`src/rtl/axi_sram_slave_pkg.sv`:
```
// Shared types and constants for the AXI4-to-SRAM slave adapter.
package axi_sram_slave_pkg;

    typedef enum logic [2:0] {
        S_IDLE,
        S_RFETCH,
        S_RDATA,
        S_WDATA,
        S_WRESP
    } sram_slv_state_t;

    localparam logic [1:0] BURST_FIXED = 2'b00;
    localparam logic [1:0] BURST_INCR  = 2'b01;

    localparam logic [1:0] RESP_OKAY   = 2'b00;
    localparam logic [1:0] RESP_SLVERR = 2'b10;

endpackage

```
`src/rtl/axi_sram_slave_if.sv`:
```
// AXI4 channel bundle between the interconnect slave port and the SRAM adapter.
interface axi_sram_slave_if #(
    parameter int IDS_W = 8
);
    logic [IDS_W-1:0] ARID;
    logic [31:0]      ARADDR;
    logic [3:0]       ARLEN;
    logic [2:0]       ARSIZE;
    logic [1:0]       ARBURST;
    logic             ARVALID;
    logic             ARREADY;

    logic [IDS_W-1:0] RID;
    logic [31:0]      RDATA;
    logic [1:0]       RRESP;
    logic             RLAST;
    logic             RVALID;
    logic             RREADY;

    logic [IDS_W-1:0] AWID;
    logic [31:0]      AWADDR;
    logic [3:0]       AWLEN;
    logic [2:0]       AWSIZE;
    logic [1:0]       AWBURST;
    logic             AWVALID;
    logic             AWREADY;

    logic [31:0]      WDATA;
    logic [3:0]       WSTRB;
    logic             WLAST;
    logic             WVALID;
    logic             WREADY;

    logic [IDS_W-1:0] BID;
    logic [1:0]       BRESP;
    logic             BVALID;
    logic             BREADY;

    modport master (
        output ARID, ARADDR, ARLEN, ARSIZE, ARBURST, ARVALID, input ARREADY,
        input  RID, RDATA, RRESP, RLAST, RVALID, output RREADY,
        output AWID, AWADDR, AWLEN, AWSIZE, AWBURST, AWVALID, input AWREADY,
        output WDATA, WSTRB, WLAST, WVALID, input WREADY,
        input  BID, BRESP, BVALID, output BREADY
    );

    modport slave (
        input  ARID, ARADDR, ARLEN, ARSIZE, ARBURST, ARVALID, output ARREADY,
        output RID, RDATA, RRESP, RLAST, RVALID, input RREADY,
        input  AWID, AWADDR, AWLEN, AWSIZE, AWBURST, AWVALID, output AWREADY,
        input  WDATA, WSTRB, WLAST, WVALID, output WREADY,
        output BID, BRESP, BVALID, input BREADY
    );
endinterface

```
`src/rtl/axi_sram_slave.sv`:
```
// AXI4 slave adapter driving a synchronous single-port SRAM, one burst at a time.
// Optional macro AXI_SRAM_FIXED_BURST_EN: FIXED bursts hold the address for every beat.
module axi_sram_slave
    import axi_sram_slave_pkg::*;
#(
    parameter int SRAM_AW = 14,
    parameter int IDS_W   = 8
) (
    input  logic               clk,
    input  logic               rst,
    axi_sram_slave_if.slave    bus,
    output logic               CS,
    output logic               OE,
    output logic [3:0]         WEB,
    output logic [SRAM_AW-1:0] A,
    output logic [31:0]        DI,
    input  logic [31:0]        DO
);

    sram_slv_state_t    state_reg, state_next;
    logic [SRAM_AW-1:0] addr_reg, addr_next, next_addr;
    logic [3:0]         cnt_reg, cnt_next;
    logic [3:0]         len_reg, len_next;
    logic [IDS_W-1:0]   id_reg, id_next;

`ifdef AXI_SRAM_FIXED_BURST_EN
    logic [1:0] burst_reg, burst_next;

    assign next_addr = (burst_reg == BURST_FIXED) ? addr_reg : addr_reg + 1'b1;
`else
    assign next_addr = addr_reg + 1'b1;
`endif

    always_ff @(posedge clk or posedge rst) begin
        if (rst) begin
            state_reg <= S_IDLE;
            addr_reg  <= '0;
            cnt_reg   <= '0;
            len_reg   <= '0;
            id_reg    <= '0;
`ifdef AXI_SRAM_FIXED_BURST_EN
            burst_reg <= BURST_FIXED;
`endif
        end else begin
            state_reg <= state_next;
            addr_reg  <= addr_next;
            cnt_reg   <= cnt_next;
            len_reg   <= len_next;
            id_reg    <= id_next;
`ifdef AXI_SRAM_FIXED_BURST_EN
            burst_reg <= burst_next;
`endif
        end
    end

    assign bus.RID   = id_reg;
    assign bus.RDATA = DO;
    assign bus.RRESP = RESP_OKAY;
    assign bus.BID   = id_reg;
    assign bus.BRESP = RESP_OKAY;

    always_comb begin
        state_next = state_reg;
        addr_next  = addr_reg;
        cnt_next   = cnt_reg;
        len_next   = len_reg;
        id_next    = id_reg;
`ifdef AXI_SRAM_FIXED_BURST_EN
        burst_next = burst_reg;
`endif
        bus.ARREADY = 1'b0;
        bus.AWREADY = 1'b0;
        bus.RVALID  = 1'b0;
        bus.RLAST   = 1'b0;
        bus.WREADY  = 1'b0;
        bus.BVALID  = 1'b0;
        CS  = 1'b0;
        OE  = 1'b0;
        WEB = 4'hF;
        A   = addr_reg;
        DI  = '0;

        case (state_reg)
            S_IDLE: begin
                // Writes take priority; readies stay low while reset is held.
                bus.AWREADY = !rst;
                bus.ARREADY = !rst && !bus.AWVALID;
                if (bus.AWVALID) begin
                    id_next    = bus.AWID;
                    addr_next  = bus.AWADDR[SRAM_AW+1:2];
                    len_next   = bus.AWLEN;
                    cnt_next   = '0;
`ifdef AXI_SRAM_FIXED_BURST_EN
                    burst_next = bus.AWBURST;
`endif
                    state_next = S_WDATA;
                end else if (bus.ARVALID) begin
                    id_next    = bus.ARID;
                    addr_next  = bus.ARADDR[SRAM_AW+1:2];
                    len_next   = bus.ARLEN;
                    cnt_next   = '0;
`ifdef AXI_SRAM_FIXED_BURST_EN
                    burst_next = bus.ARBURST;
`endif
                    state_next = S_RFETCH;
                end
            end
            S_RFETCH: begin
                CS = 1'b1;
                OE = 1'b1;
                state_next = S_RDATA;
            end
            S_RDATA: begin
                bus.RVALID = 1'b1;
                bus.RLAST  = (cnt_reg == len_reg);
                CS = 1'b1;
                OE = 1'b1;
                // Re-reading the held address keeps DO stable across an RREADY stall.
                if (bus.RREADY) begin
                    A         = next_addr;
                    addr_next = next_addr;
                    cnt_next  = cnt_reg + 1'b1;
                    if (cnt_reg == len_reg)
                        state_next = S_IDLE;
                end
            end
            S_WDATA: begin
                bus.WREADY = 1'b1;
                DI = bus.WDATA;
                if (bus.WVALID) begin
                    CS        = 1'b1;
                    WEB       = ~bus.WSTRB;
                    addr_next = next_addr;
                    cnt_next  = cnt_reg + 1'b1;
                    if (bus.WLAST)
                        state_next = S_WRESP;
                end
            end
            S_WRESP: begin
                bus.BVALID = 1'b1;
                if (bus.BREADY)
                    state_next = S_IDLE;
            end
            default: state_next = S_IDLE;
        endcase
    end

    // Size, burst type (when not used) and out-of-range address bits carry no meaning here.
    logic unused_ok;
`ifdef AXI_SRAM_FIXED_BURST_EN
    assign unused_ok = &{1'b0, bus.ARSIZE, bus.AWSIZE,
                         bus.ARADDR[31:SRAM_AW+2], bus.ARADDR[1:0],
                         bus.AWADDR[31:SRAM_AW+2], bus.AWADDR[1:0]};
`else
    assign unused_ok = &{1'b0, bus.ARSIZE, bus.AWSIZE, bus.ARBURST, bus.AWBURST,
                         bus.ARADDR[31:SRAM_AW+2], bus.ARADDR[1:0],
                         bus.AWADDR[31:SRAM_AW+2], bus.AWADDR[1:0]};
`endif

endmodule

```
`src/flat_wrapper.sv`:
```
// flat-port wrapper written by rule: the top's interface ports become plain ports
module axi_sram_slave_flat import axi_sram_slave_pkg::*;
#(
    parameter int SRAM_AW = 14,
    parameter int IDS_W   = 8
)
  (clk, rst, CS, OE, WEB, A, DI, DO, bus_ARID, bus_ARADDR, bus_ARLEN, bus_ARSIZE, bus_ARBURST, bus_ARVALID, bus_ARREADY, bus_RID, bus_RDATA, bus_RRESP, bus_RLAST, bus_RVALID, bus_RREADY, bus_AWID, bus_AWADDR, bus_AWLEN, bus_AWSIZE, bus_AWBURST, bus_AWVALID, bus_AWREADY, bus_WDATA, bus_WSTRB, bus_WLAST, bus_WVALID, bus_WREADY, bus_BID, bus_BRESP, bus_BVALID, bus_BREADY);
  axi_sram_slave_if #(.IDS_W(IDS_W)) bus_i ();
  input  logic clk;
  input  logic rst;
  output logic CS;
  output logic OE;
  output logic [3:0] WEB;
  output logic [SRAM_AW-1:0] A;
  output logic [31:0] DI;
  input  logic [31:0] DO;
  input wire logic [$bits(bus_i.ARID)-1:0] bus_ARID;
  input wire logic [$bits(bus_i.ARADDR)-1:0] bus_ARADDR;
  input wire logic [$bits(bus_i.ARLEN)-1:0] bus_ARLEN;
  input wire logic [$bits(bus_i.ARSIZE)-1:0] bus_ARSIZE;
  input wire logic [$bits(bus_i.ARBURST)-1:0] bus_ARBURST;
  input wire logic [$bits(bus_i.ARVALID)-1:0] bus_ARVALID;
  output wire logic [$bits(bus_i.ARREADY)-1:0] bus_ARREADY;
  output wire logic [$bits(bus_i.RID)-1:0] bus_RID;
  output wire logic [$bits(bus_i.RDATA)-1:0] bus_RDATA;
  output wire logic [$bits(bus_i.RRESP)-1:0] bus_RRESP;
  output wire logic [$bits(bus_i.RLAST)-1:0] bus_RLAST;
  output wire logic [$bits(bus_i.RVALID)-1:0] bus_RVALID;
  input wire logic [$bits(bus_i.RREADY)-1:0] bus_RREADY;
  input wire logic [$bits(bus_i.AWID)-1:0] bus_AWID;
  input wire logic [$bits(bus_i.AWADDR)-1:0] bus_AWADDR;
  input wire logic [$bits(bus_i.AWLEN)-1:0] bus_AWLEN;
  input wire logic [$bits(bus_i.AWSIZE)-1:0] bus_AWSIZE;
  input wire logic [$bits(bus_i.AWBURST)-1:0] bus_AWBURST;
  input wire logic [$bits(bus_i.AWVALID)-1:0] bus_AWVALID;
  output wire logic [$bits(bus_i.AWREADY)-1:0] bus_AWREADY;
  input wire logic [$bits(bus_i.WDATA)-1:0] bus_WDATA;
  input wire logic [$bits(bus_i.WSTRB)-1:0] bus_WSTRB;
  input wire logic [$bits(bus_i.WLAST)-1:0] bus_WLAST;
  input wire logic [$bits(bus_i.WVALID)-1:0] bus_WVALID;
  output wire logic [$bits(bus_i.WREADY)-1:0] bus_WREADY;
  output wire logic [$bits(bus_i.BID)-1:0] bus_BID;
  output wire logic [$bits(bus_i.BRESP)-1:0] bus_BRESP;
  output wire logic [$bits(bus_i.BVALID)-1:0] bus_BVALID;
  input wire logic [$bits(bus_i.BREADY)-1:0] bus_BREADY;
  assign bus_i.ARID = bus_ARID;
  assign bus_i.ARADDR = bus_ARADDR;
  assign bus_i.ARLEN = bus_ARLEN;
  assign bus_i.ARSIZE = bus_ARSIZE;
  assign bus_i.ARBURST = bus_ARBURST;
  assign bus_i.ARVALID = bus_ARVALID;
  assign bus_ARREADY = bus_i.ARREADY;
  assign bus_RID = bus_i.RID;
  assign bus_RDATA = bus_i.RDATA;
  assign bus_RRESP = bus_i.RRESP;
  assign bus_RLAST = bus_i.RLAST;
  assign bus_RVALID = bus_i.RVALID;
  assign bus_i.RREADY = bus_RREADY;
  assign bus_i.AWID = bus_AWID;
  assign bus_i.AWADDR = bus_AWADDR;
  assign bus_i.AWLEN = bus_AWLEN;
  assign bus_i.AWSIZE = bus_AWSIZE;
  assign bus_i.AWBURST = bus_AWBURST;
  assign bus_i.AWVALID = bus_AWVALID;
  assign bus_AWREADY = bus_i.AWREADY;
  assign bus_i.WDATA = bus_WDATA;
  assign bus_i.WSTRB = bus_WSTRB;
  assign bus_i.WLAST = bus_WLAST;
  assign bus_i.WVALID = bus_WVALID;
  assign bus_WREADY = bus_i.WREADY;
  assign bus_BID = bus_i.BID;
  assign bus_BRESP = bus_i.BRESP;
  assign bus_BVALID = bus_i.BVALID;
  assign bus_i.BREADY = bus_BREADY;
  axi_sram_slave #(.SRAM_AW(SRAM_AW), .IDS_W(IDS_W)) u_core (.clk(clk), .rst(rst), .bus(bus_i), .CS(CS), .OE(OE), .WEB(WEB), .A(A), .DI(DI), .DO(DO));
endmodule
```
`config.mk`:
```
export PLATFORM = ihp-sg13g2
export DESIGN_NAME = axi_sram_slave_flat
export DESIGN_NICKNAME = d
export VERILOG_FILES = /design/src/rtl/axi_sram_slave_pkg.sv /design/src/rtl/axi_sram_slave_if.sv /design/src/rtl/axi_sram_slave.sv /design/src/flat_wrapper.sv
export SDC_FILE = /design/constraint.sdc
export NUM_CORES = 1
export LEC_CHECK = 0
export ABC_AREA = 1
export BUFFER_PORTS_ARGS = -buffer_cell sg13g2_buf_2
export CELL_PAD_IN_SITES_DETAIL_PLACEMENT = 0
export CELL_PAD_IN_SITES_GLOBAL_PLACEMENT = 1
export CORE_ASPECT_RATIO = 0.75
export CORE_MARGIN = 25
export CORE_UTILIZATION = 26
export DETAILED_ROUTE_END_ITERATION = 6
export PLACE_DENSITY_LB_ADDON = 0.1
export REMOVE_ABC_BUFFERS = 1
export SKIP_CTS_REPAIR_TIMING = 1
export SLEW_MARGIN = 10
export SYNTH_ARGS = -nofsm -noshare
export SYNTH_HDL_FRONTEND = slang
export SYNTH_SLANG_ARGS = --single-unit
```
`constraint.sdc`:
```
create_clock -name clk -period 2.9 [get_ports clk]
set_clock_uncertainty 0.15 [all_clocks]
set_input_delay 0.87 -clock clk [delete_from_list [all_inputs] [get_ports clk]]
set_output_delay 0.87 -clock clk [all_outputs]
set_load 0.01 [all_outputs]
```
==> impl_metrics.tcl <==
set metrics [dict create \
    dieArea_mm2 0.0343 \
    first_iter_violations 114 \
    syn_area_mm2 0.00472 \
    worstPathCellList "nand2_2, nor3_2, nand3_1, nor3_2, nand3_1, nor3_2, nand3_1, nand3_1, nand3_1, buf_2" \
    dieHeight_um 167 \
    syn_inst 397 \
    dr_total_vias 2922 \
    wirelength_um 17600 \
    area_growth_pct 34.4 \
    place_ws_ns 0.308 \
    min-delay-start "u_core.bus.BID[6]" \
    clkSinkCount 33 \
    totalNegativeSetupSlack_ns 0 \
    crit_arrival_ns 1.64 \
    layout.nets 730 \
    hold_class "register to register" \
    path_class "register to primary output" \
    pwr-share-clk 0.135 \
    cp.depth 10 \
    multi_input_area_mm2 0.00243 \
    switchingPower_mw 1.06 \
    synth_top_area_frac 0.342 \
    grt_overflow 0 \
    cap_violations 0 \
    synth_commonest_cells "buf_1 (58), o21ai_1 (53), nand2_1 (44)" \
    irDropWorstVdd_mv 4.16 \
    start_util 0.269 \
    grt_usage 0.0670 \
    fp.dieW_um 206 \
    whs_ns 0.151 \
    p_total_mw 2.81 \
    placementRows 30 \
    synthFlopType "dfrbpq_1" \
    path_delay_family "simple AND/OR/NAND/NOR gates" \
    clk_latency_ns 0.17 \
    drv_fanout 0 \
    via_per_inst 5.21 \
    crit_path_top_delay_cell "dfrbpq_1" \
    yosys.cell_types.count 27 \
    routabilityCongestion 0.598 \
    worst_setup_path_end_kind "primary output" \
    worst_slew_pin_slew_ns 0.394 \
    seq_area_frac_synth 0.342 \
    hold_viol_final 0 \
    synth_top_area_cell "dfrbpq_1" \
    rsz0062_at_grt "no" \
    drive_gt1_frac 0.337 \
    r2r-start "u_core.state_reg[1]" \
    dr.pass1.iters 4 \
    maxSlewViolCount 0 \
    r2r_end "u_core.addr_reg[3]" \
    setup_ws_ns 0.236 \
    cts_buffers 9 \
    nWellTaps 0 \
    power_density_mw_per_mm2 443 \
    r2r_slack_ns 1.14 \
    cp.buffers_inverters 1 \
    synth.avg_cell_area_um2 11.9 \
    status "finished, final reports clean" \
    io_buffers 169 \
    setup_viol 0 \
    cts_buffer_depth 2 \
    seq_area_mm2 0.00162 \
    coreArea_mm2 0.0176 \
    reg2regPathDepth 11 \
    p_comb_frac 0.491 \
    hpwlAfterDp_um 15400 \
    critPathMaxFanout 5 \
    leakage_nw 727 \
    cp_common_cell "nand3_1" \
    intPower_mw 1.75 \
    min_period_over_period 0.919 \
    largest_reg_flops 14 \
    n_fill_cell 1214 \
    synth_most_common_cell "buf_1" \
    slew_headroom 0.843 \
    diodes 0 \
    fin_crit_ns 2.66 \
    yosys_warnings 1 \
    holdPathEnd "u_core.bus.BID[6]" \
    grt_pass1_wl_um 24500 \
    crit_required_ns 1.88 \
    hold_depth 2 \
    htree_levels 3 \
    ys_ff_latch 33 \
    p_seq_frac 0.374 \
    clockRootBuffer "buf_8" \
    ant_nets 0 \
    clk_pin_slew_worst_paths_ns 0.03 \
    netlist_top_cells_area "dfrbpq_1 (34%), o21ai_1 (10%), buf_1 (8.9%), nor2b_1 (7.5%), nand2_1 (6.8%)" \
    antenna_found_initial 0 \
    grt_pass1_vias 3301 \
    ios 284 \
    grt_max_degree 9 \
    cts_tree "done" \
    max_freq_mhz 375 \
    wire_per_inst_um 31.3 \
    max_stage_delay_ns 0.25 \
    start_kind "register" \
    swShare 0.378 \
    drcViolationCount 0 \
]
[tightest hold or removal path, cell delays in order, from the launching register on]
cell	delay, ns
dfrbpq_1	0.18
nand2_1	0.05
o21ai_1	0.04
[cell usage in the layout (no fill, tap or decap), types with 2 or more instances in the layout]
cell type  Yosys  routed
nand2_1       44      44
nor2_2         3       3
a21o_1         2       2
nor2_1        21      21
nor3_2         3       3
xnor2_1       11      11
inv_2          2       2
nand2_2        2       2
dfrbpq_1      33      33
a21oi_1       16      16
a22oi_1        8       8
nor2b_1       39      39
buf_1         58      36
buf_8          0       9
tielo          1       4
o21ai_1       53      53
nand3_1       15      15
mux2_1         3       3
inv_1         40      47
a221oi_1       4       4
buf_2          2     169
nor3_1         5       5
nand2b_1      27      27
[logic make-up after synthesis]
kind of cell / after synthesis / synth area share
simple gates: 163 / 0.297
buf+inv: 102 / 0.142
mux: 3 / 0.0115
other cells: 1 / 0.00154
xor+xnor: 12 / 0.0369
flops: 33 / 0.342
compound gates: 83 / 0.169
[routing by layer]
layer | part of all wire | wire (um) | global-route usage | up-vias
Metal2 | 0.41 | 7160 | 0.123 | 1270
Metal4 | 0.012 | 211 | 0 | 22
Metal1 | - | - | - | 1579
Metal3 | 0.53 | 9250 | 0.129 | 51
Metal5 | 0.054 | 953 | 0.0135 | -
[power by group through the flow]
stage               sequential [mW]  clock [mW]  combinational [mW]
finish                         1.05       0.379                1.38
global route                   1.08       0.410                1.58
CTS                            1.06       0.389                1.42
detailed placement             1.06           0                1.42
global placement               1.06           0                1.41
floorplan                      1.06           0               0.764
[final cells by class]
type	instances	area share
multi-input cells	261	0.382
repair buffers	205	0.282
clock inverters	7	0.00600
inverters	42	0.0366
flip-flops and latches	33	0.254
clock buffers	9	0.0334
tie cells	4	0.00457
[stage by stage]
stage | instances | area [um2] | utilization
after floorplan | 340 | 4310 | -
after global placement | 542 | 6080 | 0.346
after detailed placement | 542 | 6080 | 0.346
after CTS | 558 | 6330 | 0.360
after global routing | 561 | 6350 | 0.361
final | 561 | 6350 | 0.361
[worst max-delay path by stage]
stage / from / endpoint / slack [ns]
finish: u_core.addr_reg[0] / A[13] / 0.24
global route: u_core.addr_reg[0] / A[11] / 0.03
CTS: u_core.addr_reg[0] / A[13] / 0.16
detailed placement: bus_RREADY / A[8] / 0.31
global placement: bus_RREADY / A[7] / 0.31
floorplan: bus_AWVALID / u_core.cnt_reg[3] / 0.12
Power figures use the tool's default switching activity.
